**src/rtl/ling_subtractor_pipe_if.sv**
```systemverilog
// Operand/result handshake bundle for the Ling subtractor pipeline.
// The master side issues operands and consumes results; the slave side is the pipeline.
interface ling_subtractor_pipe_if #(
  parameter int WIDTH = 32
);
  logic             in_valid_i;
  logic             in_ready_o;
  logic [WIDTH-1:0] A_i;
  logic [WIDTH-1:0] B_i;
  logic             bin_i;
  logic             out_valid_o;
  logic             out_ready_i;
  logic [WIDTH-1:0] DIFF_o;
  logic             bout_o;
  logic             ovf_o;
  logic             zero_o;

  modport slave (
    input  in_valid_i, A_i, B_i, bin_i, out_ready_i,
    output in_ready_o, out_valid_o, DIFF_o, bout_o, ovf_o, zero_o
  );

  modport master (
    output in_valid_i, A_i, B_i, bin_i, out_ready_i,
    input  in_ready_o, out_valid_o, DIFF_o, bout_o, ovf_o, zero_o
  );
endinterface

```
**src/rtl/ling_subtractor_pipe.sv**
```systemverilog
// Two-stage pipelined subtractor: DIFF = A - B - bin (mod 2^WIDTH).
// Stage 1 resolves the low SPLIT bits and registers the mid carry; stage 2
// finishes the upper bits from that carry and registers result and flags.
// Subtraction is done as A + ~B + ~bin, so the chain carry-in is ~bin and the
// final carry-out is the inverted borrow.
module ling_subtractor_pipe #(
  parameter int WIDTH = 32,
  parameter int SPLIT = 16
) (
  input logic                  clk_i,
  input logic                  rst_i,
  ling_subtractor_pipe_if.slave bus
);

  localparam int HI = WIDTH - SPLIT;

  logic [WIDTH-1:0] b_n;

  logic [SPLIT-1:0] lo_diff;
  logic             lo_h;
  logic             lo_chain;

  logic             s1_valid;
  logic [SPLIT-1:0] s1_diff_lo;
  logic             s1_h_mid;
  logic [HI-1:0]    s1_a_hi;
  logic [HI-1:0]    s1_bn_hi;
  logic             s1_a_msb;

  logic [HI-1:0]    hi_diff;
  logic             hi_h;
  logic             hi_chain;
  logic [WIDTH-1:0] diff_full;
  logic             ovf_nxt;

  logic             s2_valid;
  logic [WIDTH-1:0] s2_diff;
  logic             s2_bout;
  logic             s2_ovf;
  logic             s2_zero;

  logic             s2_ready;
  logic             s1_ready;

  assign b_n = ~bus.B_i;

  // Ready chains back combinationally so a full pipe still streams at one beat per cycle.
  assign s2_ready       = ~s2_valid | bus.out_ready_i;
  assign s1_ready       = ~s1_valid | s2_ready;
  assign bus.in_ready_o = s1_ready;

  // Low-half carry chain on (A, ~B) seeded with ~bin.
  always_comb begin
    lo_diff  = '0;
    lo_chain = ~bus.bin_i;
    for (int i = 0; i < SPLIT; i++) begin
      lo_diff[i] = (bus.A_i[i] ^ b_n[i]) ^ lo_chain;
      lo_chain   = (bus.A_i[i] & b_n[i]) | ((bus.A_i[i] | b_n[i]) & lo_chain);
    end
    lo_h = lo_chain;
  end

  // Stage 1 register: loads only on an accept; the valid bit follows the upstream offer.
  always_ff @(posedge clk_i) begin
    if (rst_i) begin
      s1_valid   <= 1'b0;
      s1_diff_lo <= '0;
      s1_h_mid   <= 1'b0;
      s1_a_hi    <= '0;
      s1_bn_hi   <= '0;
      s1_a_msb   <= 1'b0;
    end else if (s1_ready) begin
      s1_valid <= bus.in_valid_i;
      if (bus.in_valid_i) begin
        s1_diff_lo <= lo_diff;
        s1_h_mid   <= lo_h;
        s1_a_hi    <= bus.A_i[WIDTH-1:SPLIT];
        s1_bn_hi   <= b_n[WIDTH-1:SPLIT];
        s1_a_msb   <= bus.A_i[WIDTH-1];
      end
    end
  end

  // Upper-half carry chain continuing from the registered mid carry.
  always_comb begin
    hi_diff  = '0;
    hi_chain = s1_h_mid;
    for (int i = 0; i < HI; i++) begin
      hi_diff[i] = (s1_a_hi[i] ^ s1_bn_hi[i]) ^ hi_chain;
      hi_chain   = (s1_a_hi[i] & s1_bn_hi[i]) | ((s1_a_hi[i] | s1_bn_hi[i]) & hi_chain);
    end
    hi_h = hi_chain;
  end

  assign diff_full = {hi_diff, s1_diff_lo};
  // Operand signs differ exactly when A's msb equals the inverted B msb.
  assign ovf_nxt   = (s1_a_msb == s1_bn_hi[HI-1]) & (diff_full[WIDTH-1] != s1_a_msb);

  // Stage 2 register: holds the presented result until the downstream takes it.
  always_ff @(posedge clk_i) begin
    if (rst_i) begin
      s2_valid <= 1'b0;
      s2_diff  <= '0;
      s2_bout  <= 1'b0;
      s2_ovf   <= 1'b0;
      s2_zero  <= 1'b0;
    end else if (s2_ready) begin
      s2_valid <= s1_valid;
      if (s1_valid) begin
        s2_diff <= diff_full;
        s2_bout <= ~hi_h;
        s2_ovf  <= ovf_nxt;
        s2_zero <= (diff_full == '0);
      end
    end
  end

  assign bus.out_valid_o = s2_valid;
  assign bus.DIFF_o      = s2_diff;
  assign bus.bout_o      = s2_bout;
  assign bus.ovf_o       = s2_ovf;
  assign bus.zero_o      = s2_zero;

endmodule

```
**src/flat_wrapper.sv**
```systemverilog
// flat-port wrapper written by rule: the top's interface ports become plain ports
module ling_subtractor_pipe_flat 
#(
  parameter int WIDTH = 32,
  parameter int SPLIT = 16
)
  (clk_i, rst_i, bus_in_valid_i, bus_A_i, bus_B_i, bus_bin_i, bus_out_ready_i, bus_in_ready_o, bus_out_valid_o, bus_DIFF_o, bus_bout_o, bus_ovf_o, bus_zero_o);
  ling_subtractor_pipe_if #(.WIDTH(WIDTH)) bus_i ();
  input logic clk_i;
  input logic rst_i;
  input wire logic [$bits(bus_i.in_valid_i)-1:0] bus_in_valid_i;
  input wire logic [$bits(bus_i.A_i)-1:0] bus_A_i;
  input wire logic [$bits(bus_i.B_i)-1:0] bus_B_i;
  input wire logic [$bits(bus_i.bin_i)-1:0] bus_bin_i;
  input wire logic [$bits(bus_i.out_ready_i)-1:0] bus_out_ready_i;
  output wire logic [$bits(bus_i.in_ready_o)-1:0] bus_in_ready_o;
  output wire logic [$bits(bus_i.out_valid_o)-1:0] bus_out_valid_o;
  output wire logic [$bits(bus_i.DIFF_o)-1:0] bus_DIFF_o;
  output wire logic [$bits(bus_i.bout_o)-1:0] bus_bout_o;
  output wire logic [$bits(bus_i.ovf_o)-1:0] bus_ovf_o;
  output wire logic [$bits(bus_i.zero_o)-1:0] bus_zero_o;
  assign bus_i.in_valid_i = bus_in_valid_i;
  assign bus_i.A_i = bus_A_i;
  assign bus_i.B_i = bus_B_i;
  assign bus_i.bin_i = bus_bin_i;
  assign bus_i.out_ready_i = bus_out_ready_i;
  assign bus_in_ready_o = bus_i.in_ready_o;
  assign bus_out_valid_o = bus_i.out_valid_o;
  assign bus_DIFF_o = bus_i.DIFF_o;
  assign bus_bout_o = bus_i.bout_o;
  assign bus_ovf_o = bus_i.ovf_o;
  assign bus_zero_o = bus_i.zero_o;
  ling_subtractor_pipe #(.WIDTH(WIDTH), .SPLIT(SPLIT)) u_core (.clk_i(clk_i), .rst_i(rst_i), .bus(bus_i));
endmodule
```
**config.mk**
```make
export PLATFORM = ihp-sg13g2
export DESIGN_NAME = ling_subtractor_pipe_flat
export DESIGN_NICKNAME = d
export VERILOG_FILES = /design/src/rtl/ling_subtractor_pipe_if.sv /design/src/rtl/ling_subtractor_pipe.sv /design/src/flat_wrapper.sv
export SDC_FILE = /design/constraint.sdc
export NUM_CORES = 1
export LEC_CHECK = 0
export ABC_AREA = 1
export BUFFER_PORTS_ARGS = -buffer_cell sg13g2_buf_2
export CAP_MARGIN = 5
export CORE_AREA = 20 20 141 144
export CTS_CLUSTER_DIAMETER = 150
export DETAILED_ROUTE_END_ITERATION = 8
export DIE_AREA = 0 0 161 164
export PLACE_DENSITY_LB_ADDON = 0.2
export SYNTH_ARGS = -nofsm -noshare
export SYNTH_HDL_FRONTEND = slang
export SYNTH_SLANG_ARGS = --single-unit
```
**constraint.sdc**
```tcl
create_clock -name clk_i -period 2.9 [get_ports clk_i]
set_input_delay 0 -clock clk_i [delete_from_list [all_inputs] [get_ports clk_i]]
set_output_delay 0 -clock clk_i [all_outputs]
set_load 0.05 [all_outputs]
```
=== Yosys cells after proc, flatten, opt, wreduce, memory -nomap -nowiden ===
Index checks and enable logic that the tools add are counted.

* Bits in registers: 87
* Input bits: 69
* Output and inout port bits: 37
* Logic and storage cells: 216

* Eq/ne operators: 2
* Bitwise operators: 200
* Reduce and logical (&&, ||, !) cells: 3

{| class="wikitable"
|+ Operators by type and width
! operator !! count
|-
| OR 1 bit || 66
|-
| AND 1 bit || 65
|-
| bitwise XOR 1 bit || 64
|-
| zero test 32 bit || 1
|-
| NOT 32 bit || 1
|-
| NOT 1 bit || 4
|-
| AND reduction 2 bit || 2
|-
| == test 1 bit || 1
|-
| != test 1 bit || 1
|}

=== Logic depth before layout (Yosys ltp) ===
Gate-level depths: netlist of run 1.

* Word-level depth: 34
* Mapped depth: 22
* Gate-level depth less buffers: 22

=== Worst setup path before layout of run 1 ===
OpenSTA, ideal clock, no wires.

* Path kind: flip-flop to flip-flop
* From: register u_core.s1_a_hi[0]
* To: register u_core.s2_zero, in the netlist u_core.bus.zero_o
* Library setup time: 121 ps
* Arrival: 1736 ps
* Required time: 2779 ps
* Path slack: 1043 ps
* Stages on the path, launching flop included: 20
* Path buffers: 0
* Clock period less this slack: 1857 ps
* Cell sequence: dfrbpq_1 nor2_2 inv_2 nand3_1 nand3_1 nand3_1 nand3_1 nand3_1 nand3_1 nand3_1 nand3_1 nand3_1 nand3_1 nand3_1 nand3_1 nand3_1 nand3_1 nand3_1 nand3_1 a21oi_2

* Word-level cells in the longest chain between the ends: 33
* Elaborated cells between the ends (all ways): 50
* Classes of those cells: 49 x bitwise; 1 x reduce/logical

{| class="wikitable"
|+ Ends and longest elaborated chain
! what !! line !! source
|-
| from (decl) || ling_subtractor_pipe.sv:26 || <nowiki>logic [HI-1:0] s1_a_hi;</nowiki>
|-
| from (signal assigned) || ling_subtractor_pipe.sv:77 || <nowiki>s1_a_hi <= bus.A_i[WIDTH-1:SPLIT];</nowiki>
|-
| OR 1 bit || ling_subtractor_pipe.sv:90 || <nowiki>hi_chain = (s1_a_hi[i] & s1_bn_hi[i]) | ((s1_a_hi[i] | s1_bn_hi[i]) & hi_chain);</nowiki>
|-
| AND 1 bit || ling_subtractor_pipe.sv:90 ||
|-
| OR 1 bit || ling_subtractor_pipe.sv:90 ||
|-
| AND 1 bit || ling_subtractor_pipe.sv:90 ||
|-
| OR 1 bit || ling_subtractor_pipe.sv:90 ||
|-
| AND 1 bit || ling_subtractor_pipe.sv:90 ||
|-
| OR 1 bit || ling_subtractor_pipe.sv:90 ||
|-
| AND 1 bit || ling_subtractor_pipe.sv:90 ||
|-
| [... 17 more ...] || -- ||
|-
| AND 1 bit || ling_subtractor_pipe.sv:90 ||
|-
| OR 1 bit || ling_subtractor_pipe.sv:90 ||
|-
| AND 1 bit || ling_subtractor_pipe.sv:90 ||
|-
| OR 1 bit || ling_subtractor_pipe.sv:90 ||
|-
| AND 1 bit || ling_subtractor_pipe.sv:90 ||
|-
| OR 1 bit || ling_subtractor_pipe.sv:90 ||
|-
| bitwise XOR 1 bit || ling_subtractor_pipe.sv:89 || <nowiki>hi_diff[i] = (s1_a_hi[i] ^ s1_bn_hi[i]) ^ hi_chain;</nowiki>
|-
| zero test 32 bit * || ling_subtractor_pipe.sv:113 || <nowiki>s2_zero <= (diff_full == '0);</nowiki>
|-
| to (signal assigned) || ling_subtractor_pipe.sv:113 ||
|-
| to (decl) || ling_subtractor_pipe.sv:40 || <nowiki>logic s2_zero;</nowiki>
|}

Every way passes the cells marked *; elsewhere a longest branch is shown, timed or not.
A chain may end at the register's enable or synchronous reset.

=== Worst setup path in the final report of run 1 ===
Same ends and word-level chain as after synthesis.

==> results of run 1 <==
-- where the power goes --
| part | total [mW] | internal [mW] | switching (mW) |
|---|---|---|---|
| clock network | 0.729 | 0.426 | 0.303 |
| logic | 0.406 | 0.159 | 0.247 |
| registers | 1.74 | 1.70 | 0.0370 |
| total | 2.88 | 2.29 | 0.587 |
-- through the flow --
| step | hold WS [ns] | cell area, sq um | power [mW] |
|---|---|---|---|
| 4_1_cts | 0.00323 | 11200 | 2.89 |
| 5_1_grt | 0.0127 | 11200 | 2.98 |
| 3_3_place_gp | 0.132 | 10100 | 2.11 |
| 6_report | 0.0169 | 11200 | 2.88 |
| 2_1_floorplan | 0.0720 | 9130 | 2.01 |
| 3_5_place_dp | 0.134 | 10100 | 2.12 |
-- layer usage --
metal,global-route usage,share of wire
Metal3,0.121,0.38
Metal2,0.256,0.56
Metal4,0.000881,0.060
Metal5,0,0
-- cell usage in the layout (no fill, tap or decap) --
| master | netlist | final |
|---|---|---|
| nor2_2 | 1 | 1 |
| nor2_1 | 32 | 32 |
| nand4_1 | 2 | 2 |
| dfrbpq_1 | 86 | 86 |
| buf_8 | 2 | 16 |
| xor2_1 | 8 | 8 |
| buf_1 | 24 | 37 |
| and2_1 | 1 | 1 |
| nor4_1 | 4 | 4 |
| dlygate4sd3_1 | 0 | 40 |
| or4_1 | 1 | 1 |
| tiehi | 1 | 86 |
| nor2b_1 | 3 | 3 |
| nand3b_1 | 1 | 1 |
| inv_1 | 94 | 104 |
| a21o_1 | 5 | 5 |
| o21ai_1 | 79 | 79 |
| nor2b_2 | 2 | 2 |
| nand2_1 | 104 | 104 |
| buf_2 | 0 | 105 |
| nand2_2 | 4 | 4 |
| nand3_1 | 42 | 42 |
| a21oi_1 | 86 | 86 |
| xnor2_1 | 14 | 14 |
| a21oi_2 | 1 | 1 |
| nor3_1 | 3 | 3 |
| inv_2 | 2 | 2 |
| nand2b_2 | 1 | 1 |
| nand2b_1 | 4 | 4 |
| buf_4 | 0 | 1 |
-- registers in the layout, indices dropped and copies added (netlist names) --
register and cells:
u_core.bus.DIFF_o 32, u_core.bus.bout_o 1, u_core.bus.out_valid_o 1, u_core.bus.ovf_o 1
u_core.bus.zero_o 1, u_core.s1_a_hi 15, u_core.s1_a_msb 1, u_core.s1_bn_hi 16
u_core.s1_diff_lo 16, u_core.s1_h_mid 1, u_core.s1_valid 1
-- timing repair --
item | 4_1_cts | 5_1_grt
endpoints found under the setup margin | 0 | 0
hold buffers | 39 | 1
endpoints found under the hold margin | 41 | 1
-- cell type report --
class / instances / area [sq um]
flip-flops and latches: 86 / 4210
multi-input cells: 398 / 3550
fillers: 627 / 3340
repair buffers: 182 / 1870
tie cells: 86 / 624
inverters: 96 / 526
clock buffers: 17 / 392
clock inverters: 10 / 54.4
-- cell families (layout without fill, tap and decap cells) --
kind of cell | Yosys count | after routing | share of synthesized area
AND/OR/NAND/NOR | 205 | 205 | 0.194
other | 1 | 86 | 0.000852
AO/OA/AOI/OAI | 171 | 171 | 0.185
XOR/XNOR | 22 | 22 | 0.0375
buffers and inverters | 122 | 305 | 0.0878
flip-flops | 86 | 86 | 0.495
-- worst max-delay path: stages (launching register included) --
cell	delay, ns
dfrbpq_1	0.21
nor2_2	0.09
inv_2	0.05
nand3_1	0.06
nand3_1	0.13
nand3_1	0.08
nand3_1	0.13
nand3_1	0.10
nand3_1	0.14
nand3_1	0.08
nand3_1	0.13
nand3_1	0.08
nand3_1	0.14
nand3_1	0.11
nand3_1	0.16
nand3_1	0.11
nand3_1	0.15
nand3_1	0.09
nand3_1	0.13
a21oi_2	0.08
-- final timing paths --
path,startpoint,to,depth (start not counted)
setup / recovery,u_core.s1_a_hi[0],u_core.bus.zero_o,19
hold reg to reg,u_core.bus.DIFF_o[9],u_core.bus.DIFF_o[9],2
setup reg to reg,u_core.s1_a_hi[0],u_core.bus.zero_o,19
hold / removal,bus_B_i[9],u_core.s1_diff_lo[10],5
==> summary.md, run 1 <==
| Metric | Value |
|---|---|
| Pins over their fanout limit | 1 |
| Avg Vias per Cell | 5.24 |
| ANT nets after route | 0 |
| Vias | 4589 |
| Routability congestion estimate | between 0.5 and 0.6 |
| Synth Flop Type | dfrbpq_1 |
| Maximum buffer depth of the clock tree | 2 |
| Detailed Place HPWL | ~13000 microns |
| Largest cells by area after synthesis | dfrbpq_1 (49%), a21oi_1 (9.2%), nand2_1 (8.9%), o21ai_1 (8.4%), inv_1 (6.0%) |
| Non-filler cells, final | around 880 |
| Initial DRC count | roughly 250 |
| Crit Path Max Fanout | 3 |
| PostCTS Resize Cnt | 0 |
| Post-Syn Area | about 8500 sq um |
| H-Tree Depth | 4 |
| Total GRT Usage | 0.0901 |
| Inserted Diodes | 0 |
| Yosys top cell area share | 0.495 |
| Area growth, synth to finish | 31.9% |
| Initial DRT Pass Iterations | 4 |
| WL final | roughly 17000 microns |
| Residual DRC | 0 |
| # IOs | about 110 |
| Final Cycle Share | 0.811 |
| Setup ws final | between 0.5 and 0.6 ns |
| Worst relative slew slack | 0.890 |
| Crit path kind | flip-flop to flip-flop |
| Pins Over Slew Limit | 0 |
| Top-count cell post-synth | nand2_1 |
| CTS tree | built |
| DIE HEIGHT | 164 microns |
| Syn Inst Count | about 600 |
| Number of synthesis warnings | 1 |
| R2r setup slk | between 0.5 and 0.6 ns |
| Clock Sinks | 86 |
| Share of the yosys chip area belonging to registers | 0.495 |
| Pre-CTS setup slack | between 0.6 and 0.7 ns |
| Clock slew seen by the registers of the worst setup and hold paths | 0.03 ns |
| CP required | approximately 3.1 ns |
| Site Rows | 32 |
| IO Port Bufs | roughly 110 |
| Setup_tns | 0 ns |
| First-pass GRT wire length | roughly 27000 microns |
| Lkg Pwr | roughly 290 nW |
| F_max | approximately 430 MHz |
| Metal3 Routed Length | 6600 microns |
| Max-cap violations | 0 |
| Failing checks | fanout limit |
| Setup Viol. Count Final | 0 |
| DIE WIDTH | between 150 and 200 microns |
| DRT Metal2 WL | 9720 microns |
| Min Clock Period, post-route | around 2.4 ns |
| Core Area | 14600 sq um |
| Pin count of the biggest net entering global routing | 17 |
| Status | finished with violations |
| Power Density | about 260 nW/um^2 |
| Fin Clk Skew | approximately 0.0026 ns |
| Antenna violations before repair | 0 |
| Syn_area_per_cell | roughly 14 sq um |
| Num CTS Buffers | 17 |
| Util after Layout | 0.771 |
| RSZ-0062 raised after global routing | false |
| Worst skew pair latency | about 0.33 ns |
| # Post-CTS Setup Buffers | 0 |
| Post-Place Cells | 808 |
| Vias in the first global route | 4486 |
| CP Capture Type | flip-flop |
| # Taps | 0 |
| Share of layout cells above drive strength 1 | 0.152 |
| Root Buffer | buf_4 |
| Tightest Pin Transition | about 0.27 ns |
| Critical Path AT | between 2 and 3 ns |
| Min-delay worst type | input pin to flip-flop |
| Type of element launching the critical path | flip-flop |
| DIE AREA | between 20000 and 30000 sq um |
| Final Net Count | ~940 |
| Synth cell count leaders | nand2_1 (104), inv_1 (94), a21oi_1 (86), dfrbpq_1 (86), o21ai_1 (79) |
| Final Hold Viols | 0 |
| Max VDD drop | 3030 uV |
| FF+latch count, synth | 86 |
| Distinct cells, synth | 27 |
| Total grt overflow | 0 |
| Routed wl Metal4 | 1040 microns |
| Top cell type by total area after synthesis | dfrbpq_1 |
| Initial core utilization | 0.584 |
| Wire length per cell | between 15 and 20 microns |
No activity file was read; power rests on OpenSTA's default activity.
==> inputs of run 2 (changes only) <==
- ABC_AREA: 1 -> 0
- CORE_AREA: 20 20 141 144 -> 20 20 153 156
- DIE_AREA: 0 0 161 164 -> 0 0 173 176
- clock period: 2.9 -> 2.18 ns (I/O delays scaled with it)
==> run 2 against run 1 <==
Clock power rose by 36%; setup slack worse by 0.38 ns; the flow still finishes with violations (fanout limit); sequential share of layout area is 3.7 points lower; total power grew 34%.
==> summary.md, run 2 <==
| Metric | Value |
|---|---|
| DIE HEIGHT | roughly 180 microns |
| Vias in the first global route | ~5400 |
| Area growth, synth to finish | 27.3% |
| Critical Path AT | about 2.2 ns |
| Number of synthesis warnings | 1 |
| Post-Syn Area | 9790 sq um |
| R2r setup slk | ~0.23 ns |
| CTS tree | built |
| Failing checks | fanout limit |
| Maximum buffer depth of the clock tree | 2 |
| Setup_tns | 0 ns |
| Pin count of the biggest net entering global routing | 17 |
| # Taps | 0 |
| DIE AREA | a little over 30000 sq um |
| GRT Metal3 Usage | 0.147 |
| Crit Reg-Reg Startpoint | u_core.bus.out_valid_o |
| Avg Vias per Cell | approximately 5.6 |
| Crit path kind | input pin to flip-flop |
| Routability congestion estimate | about 0.55 |
| WL final | 20900 microns |
| Final Net Count | around 1000 |
| Hold path startpoint | bus_B_i[1] |
| Antenna violations before repair | 0 |
| GRT Max-Usage Layer | Metal2 |
| Yosys top cell area share | 0.430 |
| Total GRT Usage | 0.0935 |
| Syn Inst Count | roughly 700 |
| Core Area | roughly 18000 sq um |
| Util after Layout | 0.711 |
| Top-count cell post-synth | nand2_1 |
| Metal4 usage | 0 |
| Share of layout cells above drive strength 1 | 0.135 |
| ANT nets after route | 0 |
| Final Hold Viols | 0 |
| Clock slew seen by the registers of the worst setup and hold paths | 0.03 ns |
| Min-delay worst type | input pin to flip-flop |
| Global routing usage on Metal2 | 0.239 |
| Top cell type by total area after synthesis | dfrbpq_1 |
| WHS Path Cells | 5 |
| DIE WIDTH | 173 microns |
| Cell count of the worst reg-to-reg path | 8 |
| First-pass GRT wire length | ~34000 microns |
| Final Cycle Share | 0.924 |
| Syn_area_per_cell | between 10 and 15 sq um |
| Most frequent cells in the layout | nand2_1 (132), buf_2 (105), a21oi_1 (94) |
| Clock Sinks | 86 |
| DRT Metal2 WL | about 11000 microns |
| CP Capture Type | flip-flop |
| Synth Flop Type | dfrbpq_1 |
| Num CTS Buffers | 17 |
| Pins Over Slew Limit | 0 |
| Inserted Diodes | 0 |
| Hold Path End | u_core.s1_diff_lo[1] |
| Root Buffer | buf_4 |
| Largest register FFs | 32 |
| Fill cell count | approximately 850 |
| Crit Path Max Fanout | 4 |
| Tightest Pin Transition | roughly 0.25 ns |
| Wire length per cell | between 20 and 25 microns |
| FF+latch area | approximately 4200 sq um |
| Multi-input gate area | 5050 sq um |
| Status | finished with violations |
| Vias | between 5000 and 6000 |
| Initial core utilization | 0.558 |
| CP required | about 2.4 ns |
| Initial DRT Pass Iterations | 4 |
| Most common cell after layout, fill and taps aside | nand2_1 |
| Detailed Place HPWL | roughly 17000 microns |
| Max-cap violations | 0 |
| Fin Clk Skew | a little under 0.004 ns |
| Worst skew pair latency | ~0.34 ns |
| Max VDD drop | around 6500 uV |
| Pins over their fanout limit | 1 |
| PostCTS Resize Cnt | 0 |
| Total grt overflow | 0 |
| RSZ-0062 raised after global routing | false |
| # IOs | about 110 |
| Lkg Pwr | 390 nW |
| Metal3 Routed Length | approximately 9000 microns |
| Initial DRC count | ~280 |
| R2r endpoint | u_core.s1_h_mid |
| Site Rows | 35 |
| Min Clock Period, post-route | roughly 2 ns |
| Distinct cells, synth | 34 |
| Worst relative slew slack | 0.899 |
| Share of the yosys chip area belonging to registers | 0.430 |
| Largest cells by area after synthesis | dfrbpq_1 (43%), nand2_1 (9.8%), a21oi_1 (8.7%), nor2_1 (5.8%), xnor2_1 (4.9%) |
| Type of element launching the critical path | input pin |
| Routed wl Metal4 | about 570 microns |
| F_max | 496 MHz |
| FF+latch count, synth | 86 |
| Setup Viol. Count Final | 0 |
| Residual DRC | 0 |
| Power Density | approximately 310 nW/um^2 |
| H-Tree Depth | 4 |
| Synth cell count leaders | nand2_1 (132), a21oi_1 (94), dfrbpq_1 (86) |
| IO Port Bufs | ~110 |
run 2: cell count changes after synthesis, moves of 15 or more:
cell and change:
nor3_1 +18, nand3_1 -35, xnor2_1 +19, o21ai_1 -54, nand2_1 +28, nand2b_1 +20, inv_1 -71, nor2_1 +46
buf_1 +15
run 2: cell families after synthesis:
| family | Yosys count | synth area share |
|---|---|---|
| AND/OR/NAND/NOR | 329 | 0.278 |
| AO/OA/AOI/OAI | 149 | 0.151 |
| flip-flops | 86 | 0.430 |
| buffers and inverters | 71 | 0.0530 |
| XOR/XNOR | 53 | 0.0786 |
| multiplexers | 4 | 0.00742 |
| other | 1 | 0.000742 |
run 2: critical path, cell delays in order:
cell and delay [ns]:
dlygate4sd3_1 0.35, buf_2 0.09, inv_1 0.05, a221oi_1 0.14, a221oi_1 0.16, a221oi_1 0.23, nand3b_1 0.14, nand4_1 0.14
a22oi_1 0.17, o21ai_1 0.10, a21o_1 0.12, a221oi_1 0.13, dlygate4sd3_1 0.40
run 2: worst max path at each step:
stage | startpoint | end | slack (ns) | depth (start not counted)
final | bus_A_i[2] | u_core.s1_h_mid | 0.16 | 13
after floorplan | u_core.s1_bn_hi[0] | u_core.bus.ovf_o | 0.56 | 11
after global routing | bus_A_i[2] | u_core.s1_h_mid | 0.01 | 13
after detailed placement | u_core.s1_bn_hi[5] | u_core.bus.ovf_o | 0.39 | 10
after CTS | bus_A_i[2] | u_core.s1_h_mid | 0.04 | 13
after global placement | u_core.s1_bn_hi[0] | u_core.bus.ovf_o | 0.46 | 10
run 2: cell type report:
| class | count | share of cell area |
|---|---|---|
| Clock inverter | 10 | 0.00437 |
| Clock buffer | 17 | 0.0315 |
| Multi-Input combinational cell | 535 | 0.405 |
| Inverter | 24 | 0.0106 |
| Timing Repair Buffer | 192 | 0.160 |
| Tie cell | 86 | 0.0501 |
| Sequential cell | 86 | 0.338 |
run 2: per-layer routing:
metal,part of all wire,vias up
Metal1,-,2806
Metal2,0.53,2381
Metal3,0.44,140
Metal4,0.027,0
Metal5,0,-
run 2: timing repair:
item / in CTS / in global routing
setup buffers: 0 / 3
hold buffers: 45 / 0
endpoints found under the hold margin: 43 / 0
endpoints found under the setup margin: 0 / 1
run 2: power by group:
group	switching, mW	internal (mW)
clock network	0.423	0.567
registers	0.0565	2.24
logic	0.308	0.245
run 2: metrics by stage:
stage	cell area [sq um]	cells	worst slack, ns	hold WS, ns	power (mW)
3_3_place_gp	11300	875	0.456	0.171	2.79
5_1_grt	12500	950	0.0125	0.000318	3.99
6_report	12500	950	0.165	0.0135	3.84
3_5_place_dp	11300	875	0.394	0.175	2.81
2_1_floorplan	10400	778	0.565	0.103	2.66
4_1_cts	12400	947	0.0387	0.00117	3.86
==> inputs of run 3 (changes only) <==
- MAX_ROUTING_LAYER: unset -> Metal4
==> run 3 against run 2 <==
The flow still finishes with violations (fanout limit); hold slack is essentially flat; clock skew rose by 0.00081 ns; critical path type unchanged; first-iteration DRC count increased by 3.5%; sequential share of layout area is the same; critical path depth unchanged; core utilization did not move; total power is 0.11% higher; flip-flop and latch count did not move.
==> summary.md, run 3 (synthesis results as in run 2) <==
| Metric | Value |
|---|---|
| Detailed Place HPWL | between 15000 and 20000 microns |
| Vias in the first global route | approximately 5400 |
| Tightest Pin Transition | 0.250 ns |
| IO Port Bufs | 105 |
| GRT Metal3 Usage | 0.147 |
| Root Buffer | buf_4 |
| Total grt overflow | 0 |
| WL final | 20800 microns |
| Fin Clk Skew | 0.00468 ns |
| Residual DRC | 0 |
| Worst skew pair latency | about 0.34 ns |
| Num CTS Buffers | 17 |
| Critical Path AT | around 2.2 ns |
| Routed wl Metal4 | around 470 microns |
| H-Tree Depth | 4 |
| Pins over their fanout limit | 1 |
| Most common cell after layout, fill and taps aside | nand2_1 |
| Sw Share | 0.206 |
| RSZ-0062 raised after global routing | false |
| WP buf/inv | 4 |
| Wire length per cell | around 22 microns |
| CTS tree | built |
| CP Capture Type | flip-flop |
| Max VDD drop | approximately 6400 uV |
| Internal power | 3.06 mW |
| Site Rows | 35 |
| Global routing usage on Metal2 | 0.239 |
| Clock Sinks | 86 |
| Failing checks | fanout limit |
| Crit-path cells | dlygate4sd3_1 -> buf_2 -> inv_1 -> a221oi_1 -> a221oi_1 -> a221oi_1 -> nand3b_1 -> nand4_1 -> a22oi_1 -> o21ai_1 -> a21o_1 -> a221oi_1 -> dlygate4sd3_1 |
| Area growth, synth to finish | 27.3% |
| ANT nets after route | 0 |
| Status | finished with violations |
| First-pass GRT wire length | around 34000 microns |
| Metal4 usage | 0 |
| Metal3 Routed Length | between 9000 and 10000 microns |
| Setup_tns | 0 ns |
| DIE HEIGHT | about 180 microns |
| Initial DRC count | slightly below 300 |
| Largest register FFs | 32 |
| Most frequent CP cell | a221oi_1 |
| Share of layout cells above drive strength 1 | 0.135 |
| Final Hold Viols | 0 |
| Clk network pwr share | 0.259 |
| DIE AREA | a little over 30000 sq um |
| Type of element launching the critical path | input pin |
| CP max-delay cell | dlygate4sd3_1 |
| Crit path kind | input pin to flip-flop |
| Inserted Diodes | 0 |
| Pins Over Slew Limit | 0 |
| CP required | between 2 and 2.5 ns |
| # Taps | 0 |
| Avg Vias per Cell | about 5.6 |
| Util after Layout | 0.711 |
| Initial DRT Pass Iterations | 4 |
| Pwr Total | ~3.8 mW |
| F_max | around 500 MHz |
| Lkg Pwr | ~390 nW |
| Vias | about 5300 |
| Power Density | 309 nW/um^2 |
| Fill cell count | around 850 |
| Final Net Count | around 1000 |
| Non-filler cells, final | 950 |
| Core Area | between 15000 and 20000 sq um |
| Clock slew seen by the registers of the worst setup and hold paths | about 0.040 ns |
| Most frequent cells in the layout | nand2_1 (132), buf_2 (105), a21oi_1 (94) |
| Combinational share of power | 0.144 |
| Min Clock Period, post-route | around 2 ns |
| PostCTS Resize Cnt | 0 |
| Worst relative slew slack | 0.900 |
| GRT Max-Usage Layer | Metal2 |
| Post-Place Cells | between 800 and 900 |
| Initial core utilization | 0.558 |
| NetSw | 0.792 mW |
| R2r setup slk | 0.22 ns |
| Max incr delay on CP | ~0.40 ns |
| Total GRT Usage | 0.130 |
| Final Cycle Share | 0.924 |
| Worst Hold Slack | around 0.013 ns |
| DRT Metal2 WL | about 11000 microns |
| Max-cap violations | 0 |
| DIE WIDTH | approximately 170 microns |
| Routability congestion estimate | slightly below 0.7 |
| # IOs | roughly 110 |
| Flop pwr share | 0.598 |
| Setup Viol. Count Final | 0 |
| Crit Path Max Fanout | 4 |
| Critical path's top delay family | compound AO/OA/AOI/OAI gates |
| Antenna violations before repair | 0 |
| Pin count of the biggest net entering global routing | 17 |
| Maximum buffer depth of the clock tree | 2 |
| Min-delay worst type | input pin to flip-flop |
run 3: power groups by stage:
stage	Clock, mW	Sequential [mW]	Combinational, mW
global placement	0	2.32	0.474
detailed placement	0	2.32	0.492
finish	0.995	2.30	0.553
global route	1.08	2.31	0.610
floorplan	0	2.34	0.317
CTS	1.02	2.30	0.546
run 3: worst paths after layout:
kind,end,startpoint,depth (start not counted)
worst max-delay path,u_core.s1_h_mid,bus_A_i[2],13
worst min-delay path,u_core.s1_diff_lo[1],bus_B_i[1],5
worst max register to register,u_core.s1_h_mid,u_core.bus.out_valid_o,8
worst min register to register,u_core.bus.DIFF_o[26],u_core.bus.DIFF_o[26],2
run 3: metal layers:
metal,up-vias,share of wire
Metal5,-,0
Metal4,0,0.023
Metal1,2805,-
Metal2,2408,0.53
Metal3,120,0.44
run 3: area by class of cell:
type                    count  area, sq um  share of cell area
inverters                  24          132              0.0106
clock inverters            10         54.4             0.00437
tie cells                  86          624              0.0501
flip-flops and latches     86         4210               0.338
multi-input cells         535         5050               0.405
clock buffers              17          392              0.0315
repair buffers            192         1990               0.160
run 3: stage by stage:
step                      instance area [sq um]  setup WS, ns
final                                     12500         0.166
after global routing                      12500        0.0101
after CTS                                 12400        0.0387
after detailed placement                  11300         0.394
after global placement                    11300         0.456
after floorplan                           10400         0.565
run 3: worst min-delay path, stage by stage:
cell	delay (ns)
buf_2	0.07
xor2_1	0.08
xnor2_1	0.06
nand2_1	0.04
a21oi_1	0.05
run 3: timing repair:
item | in CTS | in global routing
hold endpoints to repair | 43 | 0
setup endpoints to repair | 0 | 1
hold buffers | 45 | 0
setup buffers | 0 | 3
